[src/rtl/gfg_pkg.sv]
// gfg_pkg: shared definitions for gate_fault_guard.
//   - run state encoding, fault cause codes, gate vector bit positions
//   - shoot_through(): any phase with high and low side on together
package gfg_pkg;

  localparam int unsigned GATE_W = 6;

  typedef enum logic [1:0] {
    ST_IDLE     = 2'd0,
    ST_RUN      = 2'd1,
    ST_FAULT    = 2'd2,
    ST_COOLDOWN = 2'd3
  } gfg_state_e;

  localparam logic [1:0] FC_NONE = 2'd0;
  localparam logic [1:0] FC_EXT  = 2'd1;
  localparam logic [1:0] FC_ST   = 2'd2;
  localparam logic [1:0] FC_BOTH = 2'd3;

  localparam int unsigned PH_AH = 5;
  localparam int unsigned PH_AL = 4;
  localparam int unsigned PH_BH = 3;
  localparam int unsigned PH_BL = 2;
  localparam int unsigned PH_CH = 1;
  localparam int unsigned PH_CL = 0;

  function automatic logic shoot_through(input logic [GATE_W-1:0] g);
    return (g[PH_AH] & g[PH_AL]) | (g[PH_BH] & g[PH_BL]) | (g[PH_CH] & g[PH_CL]);
  endfunction

endpackage

[src/rtl/gfg_min_pulse.sv]
// gfg_min_pulse: turn-on delay for one gate line (built only with GFG_MIN_PULSE_EN).
//   clk, rst_n : clock, async active-low reset
//   d          : registered gate line
//   min_pulse  : cycles d must already have been high before q_c rises
//   q_c        : filtered line (combinational); falls together with d
`ifdef GFG_MIN_PULSE_EN
module gfg_min_pulse #(
  parameter int unsigned MINP_W = 5
) (
  input  logic              clk,
  input  logic              rst_n,
  input  logic              d,
  input  logic [MINP_W-1:0] min_pulse,
  output logic              q_c
);

  logic [MINP_W-1:0] high_cnt_q;

  // Length of the current high run of d, saturating so long pulses stay on.
  always_ff @(posedge clk or negedge rst_n) begin
    if (!rst_n) begin
      high_cnt_q <= '0;
    end else if (!d) begin
      high_cnt_q <= '0;
    end else if (high_cnt_q != '1) begin
      high_cnt_q <= high_cnt_q + MINP_W'(1);
    end
  end

  assign q_c = d && (high_cnt_q >= min_pulse);

endmodule
`endif

[src/rtl/gate_fault_guard.sv]
// gate_fault_guard: protection stage between deadtime driver and gate pins.
// Forwards {AH,AL,BH,BL,CH,CL} only in RUN; forces all gates off on
// shoot-through or filtered external fault, latches the cause until clear,
// then waits a restart holdoff.
// Optional feature: define GFG_MIN_PULSE_EN for the per-line turn-on filter.
// Ports:
//   clk, rst_n    : clock, async active-low reset
//   enable        : run request
//   gate_in[5:0]  : gates from deadtime driver (bit 5 = AH)
//   fault_n       : external overcurrent, active-low, asynchronous
//   fault_filt    : consecutive low samples to accept fault (0 acts as 1)
//   holdoff       : cooldown length in cycles
//   min_pulse     : minimum on-time (ignored without GFG_MIN_PULSE_EN)
//   clear         : fault acknowledge
//   gate_out      : protected gates
//   state         : IDLE/RUN/FAULT/COOLDOWN
//   fault_code    : latched cause (1 ext, 2 shoot-through, 3 both)
//   run           : state is RUN
module gate_fault_guard
  import gfg_pkg::*;
#(
  parameter int unsigned FILT_W = 4,
  parameter int unsigned HOLD_W = 16,
  parameter int unsigned MINP_W = 5
) (
  input  logic              clk,
  input  logic              rst_n,
  input  logic              enable,
  input  logic [5:0]        gate_in,
  input  logic              fault_n,
  input  logic [FILT_W-1:0] fault_filt,
  input  logic [HOLD_W-1:0] holdoff,
  input  logic [MINP_W-1:0] min_pulse,
  input  logic              clear,
  output logic [5:0]        gate_out,
  output logic [1:0]        state,
  output logic [1:0]        fault_code,
  output logic              run
);

  gfg_state_e        state_q, state_d;
  logic [GATE_W-1:0] gin_q, gate_f_c, gate_d;
  logic              sync1_q, sync2_q;
  logic [FILT_W-1:0] filt_cnt_q, filt_thr_c;
  logic [HOLD_W-1:0] hold_cnt_q;
  logic              st_flt, ext_flt, fault_c;
  logic [1:0]        code_d;
  logic              run_d;

  // Gate capture and fault_n synchronizer (idle level is "no fault").
  always_ff @(posedge clk or negedge rst_n) begin
    if (!rst_n) begin
      gin_q   <= '0;
      sync1_q <= 1'b1;
      sync2_q <= 1'b1;
    end else begin
      gin_q   <= gate_in;
      sync1_q <= fault_n;
      sync2_q <= sync1_q;
    end
  end

  // Consecutive-low filter on the synchronized fault.
  always_ff @(posedge clk or negedge rst_n) begin
    if (!rst_n) begin
      filt_cnt_q <= '0;
    end else if (sync2_q) begin
      filt_cnt_q <= '0;
    end else if (filt_cnt_q != '1) begin
      filt_cnt_q <= filt_cnt_q + FILT_W'(1);
    end
  end

  assign filt_thr_c = (fault_filt == '0) ? FILT_W'(1) : fault_filt;
  assign ext_flt    = (filt_cnt_q >= filt_thr_c);
  assign st_flt     = shoot_through(gin_q);
  assign fault_c    = st_flt | ext_flt;

`ifdef GFG_MIN_PULSE_EN
  for (genvar i = 0; i < GATE_W; i++) begin : g_min_pulse
    gfg_min_pulse #(.MINP_W(MINP_W)) u_min_pulse (
      .clk       (clk),
      .rst_n     (rst_n),
      .d         (gin_q[i]),
      .min_pulse (min_pulse),
      .q_c       (gate_f_c[i])
    );
  end
`else
  logic min_pulse_unused;
  assign min_pulse_unused = ^min_pulse;
  assign gate_f_c         = gin_q;
`endif

  // State register.
  always_ff @(posedge clk or negedge rst_n) begin
    if (!rst_n) begin
      state_q <= ST_IDLE;
    end else begin
      state_q <= state_d;
    end
  end

  // Next state: faults win over enable; clear is ignored while ext fault persists.
  always_comb begin
    state_d = state_q;
    unique case (state_q)
      ST_IDLE:     if (fault_c) state_d = ST_FAULT;
                   else if (enable) state_d = ST_RUN;
      ST_RUN:      if (fault_c) state_d = ST_FAULT;
                   else if (!enable) state_d = ST_IDLE;
      ST_FAULT:    if (clear && !ext_flt) state_d = ST_COOLDOWN;
      ST_COOLDOWN: if (fault_c) state_d = ST_FAULT;
                   else if (hold_cnt_q == '0) state_d = ST_IDLE;
    endcase
  end

  // Next values of the registered outputs.
  always_comb begin
    gate_d = '0;
    run_d  = (state_d == ST_RUN);
    code_d = fault_code;
    if (state_d == ST_RUN && !fault_c) begin
      gate_d = gate_f_c;
    end
    if (state_d == ST_FAULT && state_q != ST_FAULT) begin
      if (st_flt && ext_flt) code_d = FC_BOTH;
      else if (st_flt)       code_d = FC_ST;
      else                   code_d = FC_EXT;
    end else if (state_q == ST_COOLDOWN && state_d == ST_IDLE) begin
      code_d = FC_NONE;
    end
  end

  // Output registers and restart holdoff counter.
  always_ff @(posedge clk or negedge rst_n) begin
    if (!rst_n) begin
      gate_out   <= '0;
      fault_code <= FC_NONE;
      run        <= 1'b0;
      hold_cnt_q <= '0;
    end else begin
      gate_out   <= gate_d;
      fault_code <= code_d;
      run        <= run_d;
      if (state_q == ST_FAULT && state_d == ST_COOLDOWN) begin
        hold_cnt_q <= holdoff;
      end else if (state_q == ST_COOLDOWN && hold_cnt_q != '0) begin
        hold_cnt_q <= hold_cnt_q - HOLD_W'(1);
      end
    end
  end

  assign state = state_q;

endmodule

[config.mk]
export PLATFORM = asap7
export DESIGN_NAME = gate_fault_guard
export DESIGN_NICKNAME = d
export VERILOG_FILES = /design/src/rtl/gfg_pkg.sv /design/src/rtl/gfg_min_pulse.sv /design/src/rtl/gate_fault_guard.sv
export SDC_FILE = /design/constraint.sdc
export NUM_CORES = 1
export LEC_CHECK = 0
export BUFFER_PORTS_ARGS = -buffer_cell BUFx2_ASAP7_75t_R
export CELL_PAD_IN_SITES_DETAIL_PLACEMENT = 1
export CELL_PAD_IN_SITES_GLOBAL_PLACEMENT = 1
export CORE_AREA = 1.2 1.2 8.6 10.6
export CORNER = WC
export CTS_CLUSTER_DIAMETER = 10
export DETAILED_ROUTE_END_ITERATION = 10
export DIE_AREA = 0 0 9.8 11.8
export HOLD_SLACK_MARGIN = 10.0
export PLACE_DENSITY = 0.83
export SLEW_MARGIN = 20
export SYNTH_ARGS = -nofsm -noshare
export SYNTH_HDL_FRONTEND = slang
export SYNTH_SLANG_ARGS = --single-unit
[constraint.sdc]
# times in ps, capacitances in fF
create_clock -name clk -period 690 [get_ports clk]
set_clock_uncertainty 10 [all_clocks]
set_input_delay 34.5 -clock clk [delete_from_list [all_inputs] [get_ports clk]]
set_output_delay 34.5 -clock clk [all_outputs]
set_load 5 [all_outputs]
Word-level counts from Yosys, hierarchy flattened
Index checks and enable logic that the tools add are counted.
{"block": "op_classes", "n_lt_le_gt_ge": 1, "n_reduce_logical": 17, "eq_ne": 8, "bitwise_logic": 6, "n_mux": 18, "add_sub_neg": 2}
{"cell": "16-bit 2-to-1 mux", "count": 2}
{"cell": "2-bit 2-to-1 mux", "count": 11}
{"cell": "16-bit zero test", "count": 1}
{"cell": "16-bit nonzero test", "count": 1}
{"cell": "16-bit by 1-bit subtractor with 16-bit output, second input constant", "count": 1}
{"cell": "4-bit 2-to-1 mux", "count": 3}
{"cell": "2-bit == test, second input constant", "count": 4}
{"cell": "2-bit one-hot mux with 4 select lines", "count": 1}
{"cell": "1-bit logical AND", "count": 7}
{"cell": "6-bit 2-to-1 mux", "count": 1}
{"cell": "2-bit nonzero test", "count": 3}
{"cell": "4-bit by 1-bit adder with 4-bit output, second input constant", "count": 1}
{"cell": "2-bit by 1-bit == test with 1-bit output, second input constant", "count": 2}
{"cell": "4-bit greater-or-equal comparator", "count": 1}
{"cell": "2-bit zero test", "count": 2}
{"cell": "4-bit zero test", "count": 1}
{"cell": "4-bit inequality test, second input constant", "count": 1}
{"cell": "1-bit AND", "count": 3}
{"cell": "1-bit bitwise OR", "count": 3}
{"cell": "1-bit zero test", "count": 2}
{"cell": "2-bit inequality test, second input constant", "count": 1}
{"block": "totals", "reg_bits": 39, "word_cells": 61, "out_inout_bits": 11, "input_bits": 36}

Depth between registers and ports, before layout
{"block": "depth", "depth_word": 11, "depth_mapped": 8, "mapped_depth_nobuf": 6}

Least setup slack after synthesis
Ideal clock, no wire load.
{"block": "synth_path", "path_kind": "flip-flop to flip-flop", "from": "reg state_q[1] (netlist: state[1])", "to": "reg hold_cnt_q[7]", "path_stages_with_launch": 8, "setup_ps": 35.6, "setup_slack_ps": 226.9, "required_time_ps": 644.4, "n_path_buf": 2, "synth_period_minus_slack_ps": 463.1, "arrival_ps": 417.5, "path_cell_list": "DFFASRHQNx1 > BUFx3 > INVx1 > AND3x1 > AND2x4 > BUFx6f > OA21x2 > OA222x2"}
{"block": "synth_between", "elab_chain_len": 6, "word_cells_on_any_way": 17, "cone_classes": "eq/ne: 4; mux: 9; reduce/logical: 4"}
{"element": "from (decl)", "line_no": "gate_fault_guard.sv:41", "text": "gfg_state_e state_q, state_d;"}
{"element": "from (signal assigned)", "line_no": "gate_fault_guard.sv:100", "text": "state_q <= state_d;"}
{"element": "2-bit 2-to-1 mux, on equally long branches", "line_no": "gate_fault_guard.sv:114, gate_fault_guard.sv:109, gate_fault_guard.sv:111"}
{"element": "2-bit 2-to-1 mux, on equally long branches", "line_no": "gate_fault_guard.sv:113, gate_fault_guard.sv:108, gate_fault_guard.sv:110"}
{"element": "2-bit one-hot mux with 4 select lines", "line_no": "gate_fault_guard.sv:107", "text": "unique case (state_q)"}
{"element": "2-bit == test", "line_no": "gate_fault_guard.sv:146", "text": "if (state_q == ST_FAULT && state_d == ST_COOLDOWN) begin"}
{"element": "1-bit logical AND", "line_no": "gate_fault_guard.sv:146"}
{"element": "16-bit 2-to-1 mux / 2-bit nonzero test (equally long branches)"}
{"element": "to (signal assigned)", "line_no": "gate_fault_guard.sv:147", "text": "hold_cnt_q <= holdoff;"}
{"element": "to (signal assigned)", "line_no": "gate_fault_guard.sv:149", "text": "hold_cnt_q <= hold_cnt_q - HOLD_W'(1);"}
{"element": "to (decl)", "line_no": "gate_fault_guard.sv:45", "text": "logic [HOLD_W-1:0] hold_cnt_q;"}
Parallel ways exist; a longest one is shown, timed or not.
A chain may end at the register's enable or synchronous reset.

Worst setup path in the final report
{"block": "layout_path", "from": "reg hold_cnt_q[0]", "to": "reg hold_cnt_q[3]"}
{"block": "layout_between", "elab_chain_len": 7, "word_cells_on_any_way": 12, "cone_classes": "add/sub: 1; eq/ne: 1; mux: 5; reduce/logical: 5"}
{"element": "16-bit zero test", "line_no": "gate_fault_guard.sv:114", "text": "else if (hold_cnt_q == '0) state_d = ST_IDLE;"}
{"element": "2-bit 2-to-1 mux", "line_no": "gate_fault_guard.sv:114"}
{"element": "2-bit 2-to-1 mux", "line_no": "gate_fault_guard.sv:113", "text": "ST_COOLDOWN: if (fault_c) state_d = ST_FAULT;"}
{"element": "2-bit one-hot mux with 4 select lines", "line_no": "gate_fault_guard.sv:107"}
{"element": "2-bit == test", "line_no": "gate_fault_guard.sv:146"}
{"element": "1-bit logical AND", "line_no": "gate_fault_guard.sv:146"}
{"element": "16-bit 2-to-1 mux / 2-bit nonzero test (equally long branches)"}
Parallel ways exist; a longest one is shown, timed or not. The select of a mux whose other input is x is not followed.

==> impl_metrics.toml <==
[run_status]
status = "finished clean"

[synth]
synth_most_common_cell = "DFFASRHQNx1"
async_flop_share_pct = 100
ys.flop_type = "DFFASRHQNx1"
yosysSeqAreaShare_pct = 47.1
synth_seq_cells = 39
synth_area_leaders = "DFFASRHQNx1 47%, INVx1 5.0%, AND3x1 3.9%, OA222x2 3.9%, NAND2x1 3.3%"
synth_fa_ha_area_share_pct = 0
post-synth-top-area-fraction_pct = 47.1
synth_xor_area_share_pct = 2.04
synth_area_um2 = 31.4
avgSynthCellArea_um2 = 0.146
synth_cells = 215
synth_comb_area_leader = "simple AND/OR/NAND/NOR gates"
synth_top_area_cell = "DFFASRHQNx1"
yosys.area_share.simple_pct = 23.1
synth_common_cells = "39 x DFFASRHQNx1, 36 x INVx1, 14 x AND3x1"
yosys_warnings = 1
yosysUniqueCellTypes = 36
synth-compound-area-share_pct = 18.3

[detailed_routing]
wl_per_cell_um = 1.86
ant_nets = 0
via_per_inst = 6.18
drt-pass1-iter-count = 4
drt_wl_total_um = 786
vias = 2616
drt_iter0_markers = 64
drcViolationCount = 0

[timing]
worst_slew_pin_slew_ps = 170
fmax_mhz = 1820
tns_ps = 0
hold_viol_final = 0
relSlewSlack_pct = 46.8
finalCriticalPeriod_ps = 549
drv_slew = 0
period_share_pct = 79.6
setup_viol = 0
rsz0062_at_grt = "false"
worst_slack_ps = 141

[pwr]
switchingPower_w = 0.0000588
ir_drop_v = 0.000982
p_total_w = 0.000151
internal_power_w = 0.0000917
pwr-share-comb_pct = 35.9
swShare_pct = 39.0
powerDensity_nw_per_um2 = 3570
power.leakage_nw = 381
clkPwrFrac_pct = 19.0
seq_power_share_pct = 45.0

[floorplan]
coreArea_um2 = 67.4
dieWidth_um = 9.80
start_util_pct = 46.6
boundaryPins = 47
die_area_um2 = 116
die_h_um = 11.8
std_cell_rows = 34

[clock_network]
numCtsBuffers = 5
cts_max_path_buffers = 2
postCtsSetupBuffers = 0
clock-sinks = 39
htree_levels = 2
clkTransAtPathRegs_ps = 70
postCtsResizedCells = 0
clk_latency_ps = 86
cts_tree = "done"
cts-root-buf = "BUFx2"

[grt]
grt_max_degree = 23
grt_pass1_wl_um = 1250
grt-ovfl-total = 0
grt_usage_pct = 8.45
grt_pass1_vias = 2682

[critical_path]
crit_arrival_ps = 596
path_buf_inv = 0
critPathTopFamily = "simple AND/OR/NAND/NOR gates"
cpPeakStageDelay_ps = 137
crit_slowest_cell = "DFFASRHQNx1"
path_max_fanout = 16
end_kind = "flip-flop"
cp.depth = 5
critPathLaunchType = "flip-flop"
path_cells = "AND5x1 > AND5x2 > NOR2x1 > AO32x1 > AOI21x1"
worstPathRequired_ps = 737
setup.worst_path.start = "hold_cnt_q[0]"
rr_worst_depth = 5
r2r-start = "hold_cnt_q[0]"
path_class = "flip-flop to flip-flop"

[placement]
gp_congestion = 0.554
port_buffers = 41
place_hpwl_um = 476
place_ws_ps = 153

[finish]
insertedDiodeCount = 0
drive_above_1_share_pct = 43.1
seq_area_um2 = 14.8
multi_input_area_um2 = 13.6
fin_nets = 390
fin_util_pct = 62.6
syn2layout_area_growth_pct = 34.5
fillers = 538

[flow_run]
drv_cap = 0

[worst_hold_path]
min_path_type = "primary input to asynchronous set/reset pin"
[per-stage QoR]
stage,std cells,hold slack (ps),cell area [um^2]
finish,423,10.2,42.2
CTS,421,11.0,42.1
global placement,350,31.2,36.8
floorplan,253,-18.3,33.1
global route,423,12.7,42.2
detailed placement,350,31.4,36.8
[layout by cell type, fill, tap and decap left out]
cell	n
BUFx2	112
DFFASRHQNx1	39
TIEHIx1	39
INVx1	36
AND3x1	14
NAND2x1	12
OR3x1	12
AO21x1	10
NOR2x1	10
OA21x2	10
AND4x1	8
OA222x2	7
AND2x2	4
OR2x2	4
OA211x2	4
OR4x1	4
OAI21x1	4
XNOR2x2	3
AO32x1	3
AOI21x1	3
AOI221x1	2
INVx4	2
AO22x1	1
AO222x2	1
AND5x1	1
AND5x2	1
NAND3x2	1
INVx3	1
AO221x1	1
NAND3x1	1
OR5x1	1
XOR2x2	1
AND2x4	1
OAI22x1	1
INVx6	1
[layer usage]
metal	routed length, um	track usage [%]
M6	0	0
M7	0	0
M2	251	15.4
M4	70	2.41
M3	430	20.2
M5	33	2.67
[layout make-up]
type                            instances  area share (%)
Tie cell                               39            4.04
Timing Repair Buffer                  107            18.5
Inverter                               37            3.90
Clock inverter                          3           0.691
Clock buffer                            5           0.863
Multi-Input combinational cell        125            32.3
Tap cell                               68            4.70
Sequential cell                        39            35.0
[registers in the layout, indices dropped and copies added, names as in the netlist]
name	flops
filt_cnt_q	4
state	2
hold_cnt_q	16
gate_out	6
sync1_q	1
sync2_q	1
gate_f_c	6
run	1
fault_code	2
[worst min-delay path: cells and delay by family]
kind / cells / cell delay (ps)
buf+inv: 4 / 132
[power by group through the flow]
stage	sequential, W	combinational [W]	clock [W]
2_1_floorplan	0.0000657	0.0000450	0
3_3_place_gp	0.0000688	0.0000477	0
3_5_place_dp	0.0000691	0.0000487	0
4_1_cts	0.0000676	0.0000535	0.0000284
5_1_grt	0.0000688	0.0000569	0.0000304
6_report	0.0000679	0.0000542	0.0000287
[cells by family after synthesis]
| logic type | count (synthesis) |
|---|---|
| buf+inv | 50 |
| other cells | 1 |
| flops | 39 |
| simple gates | 74 |
| compound gates | 47 |
| xor+xnor | 4 |
[path summary, 6_finish.rpt]
kind	end	slack, ps
worst min-delay path	fault_code[1]	10
max in group asynchronous	sync1_q	558
worst max-delay path	hold_cnt_q[3]	141
worst min register to register	sync2_q	63
min in group clk	state[0]	16
worst max register to register	hold_cnt_q[3]	141
[repair_timing]
action                     CTS  global route
setup endpoints to repair    0             0
hold buffers                63             2
hold endpoints to repair    52             2
No activity file was read; power rests on OpenSTA's default activity.
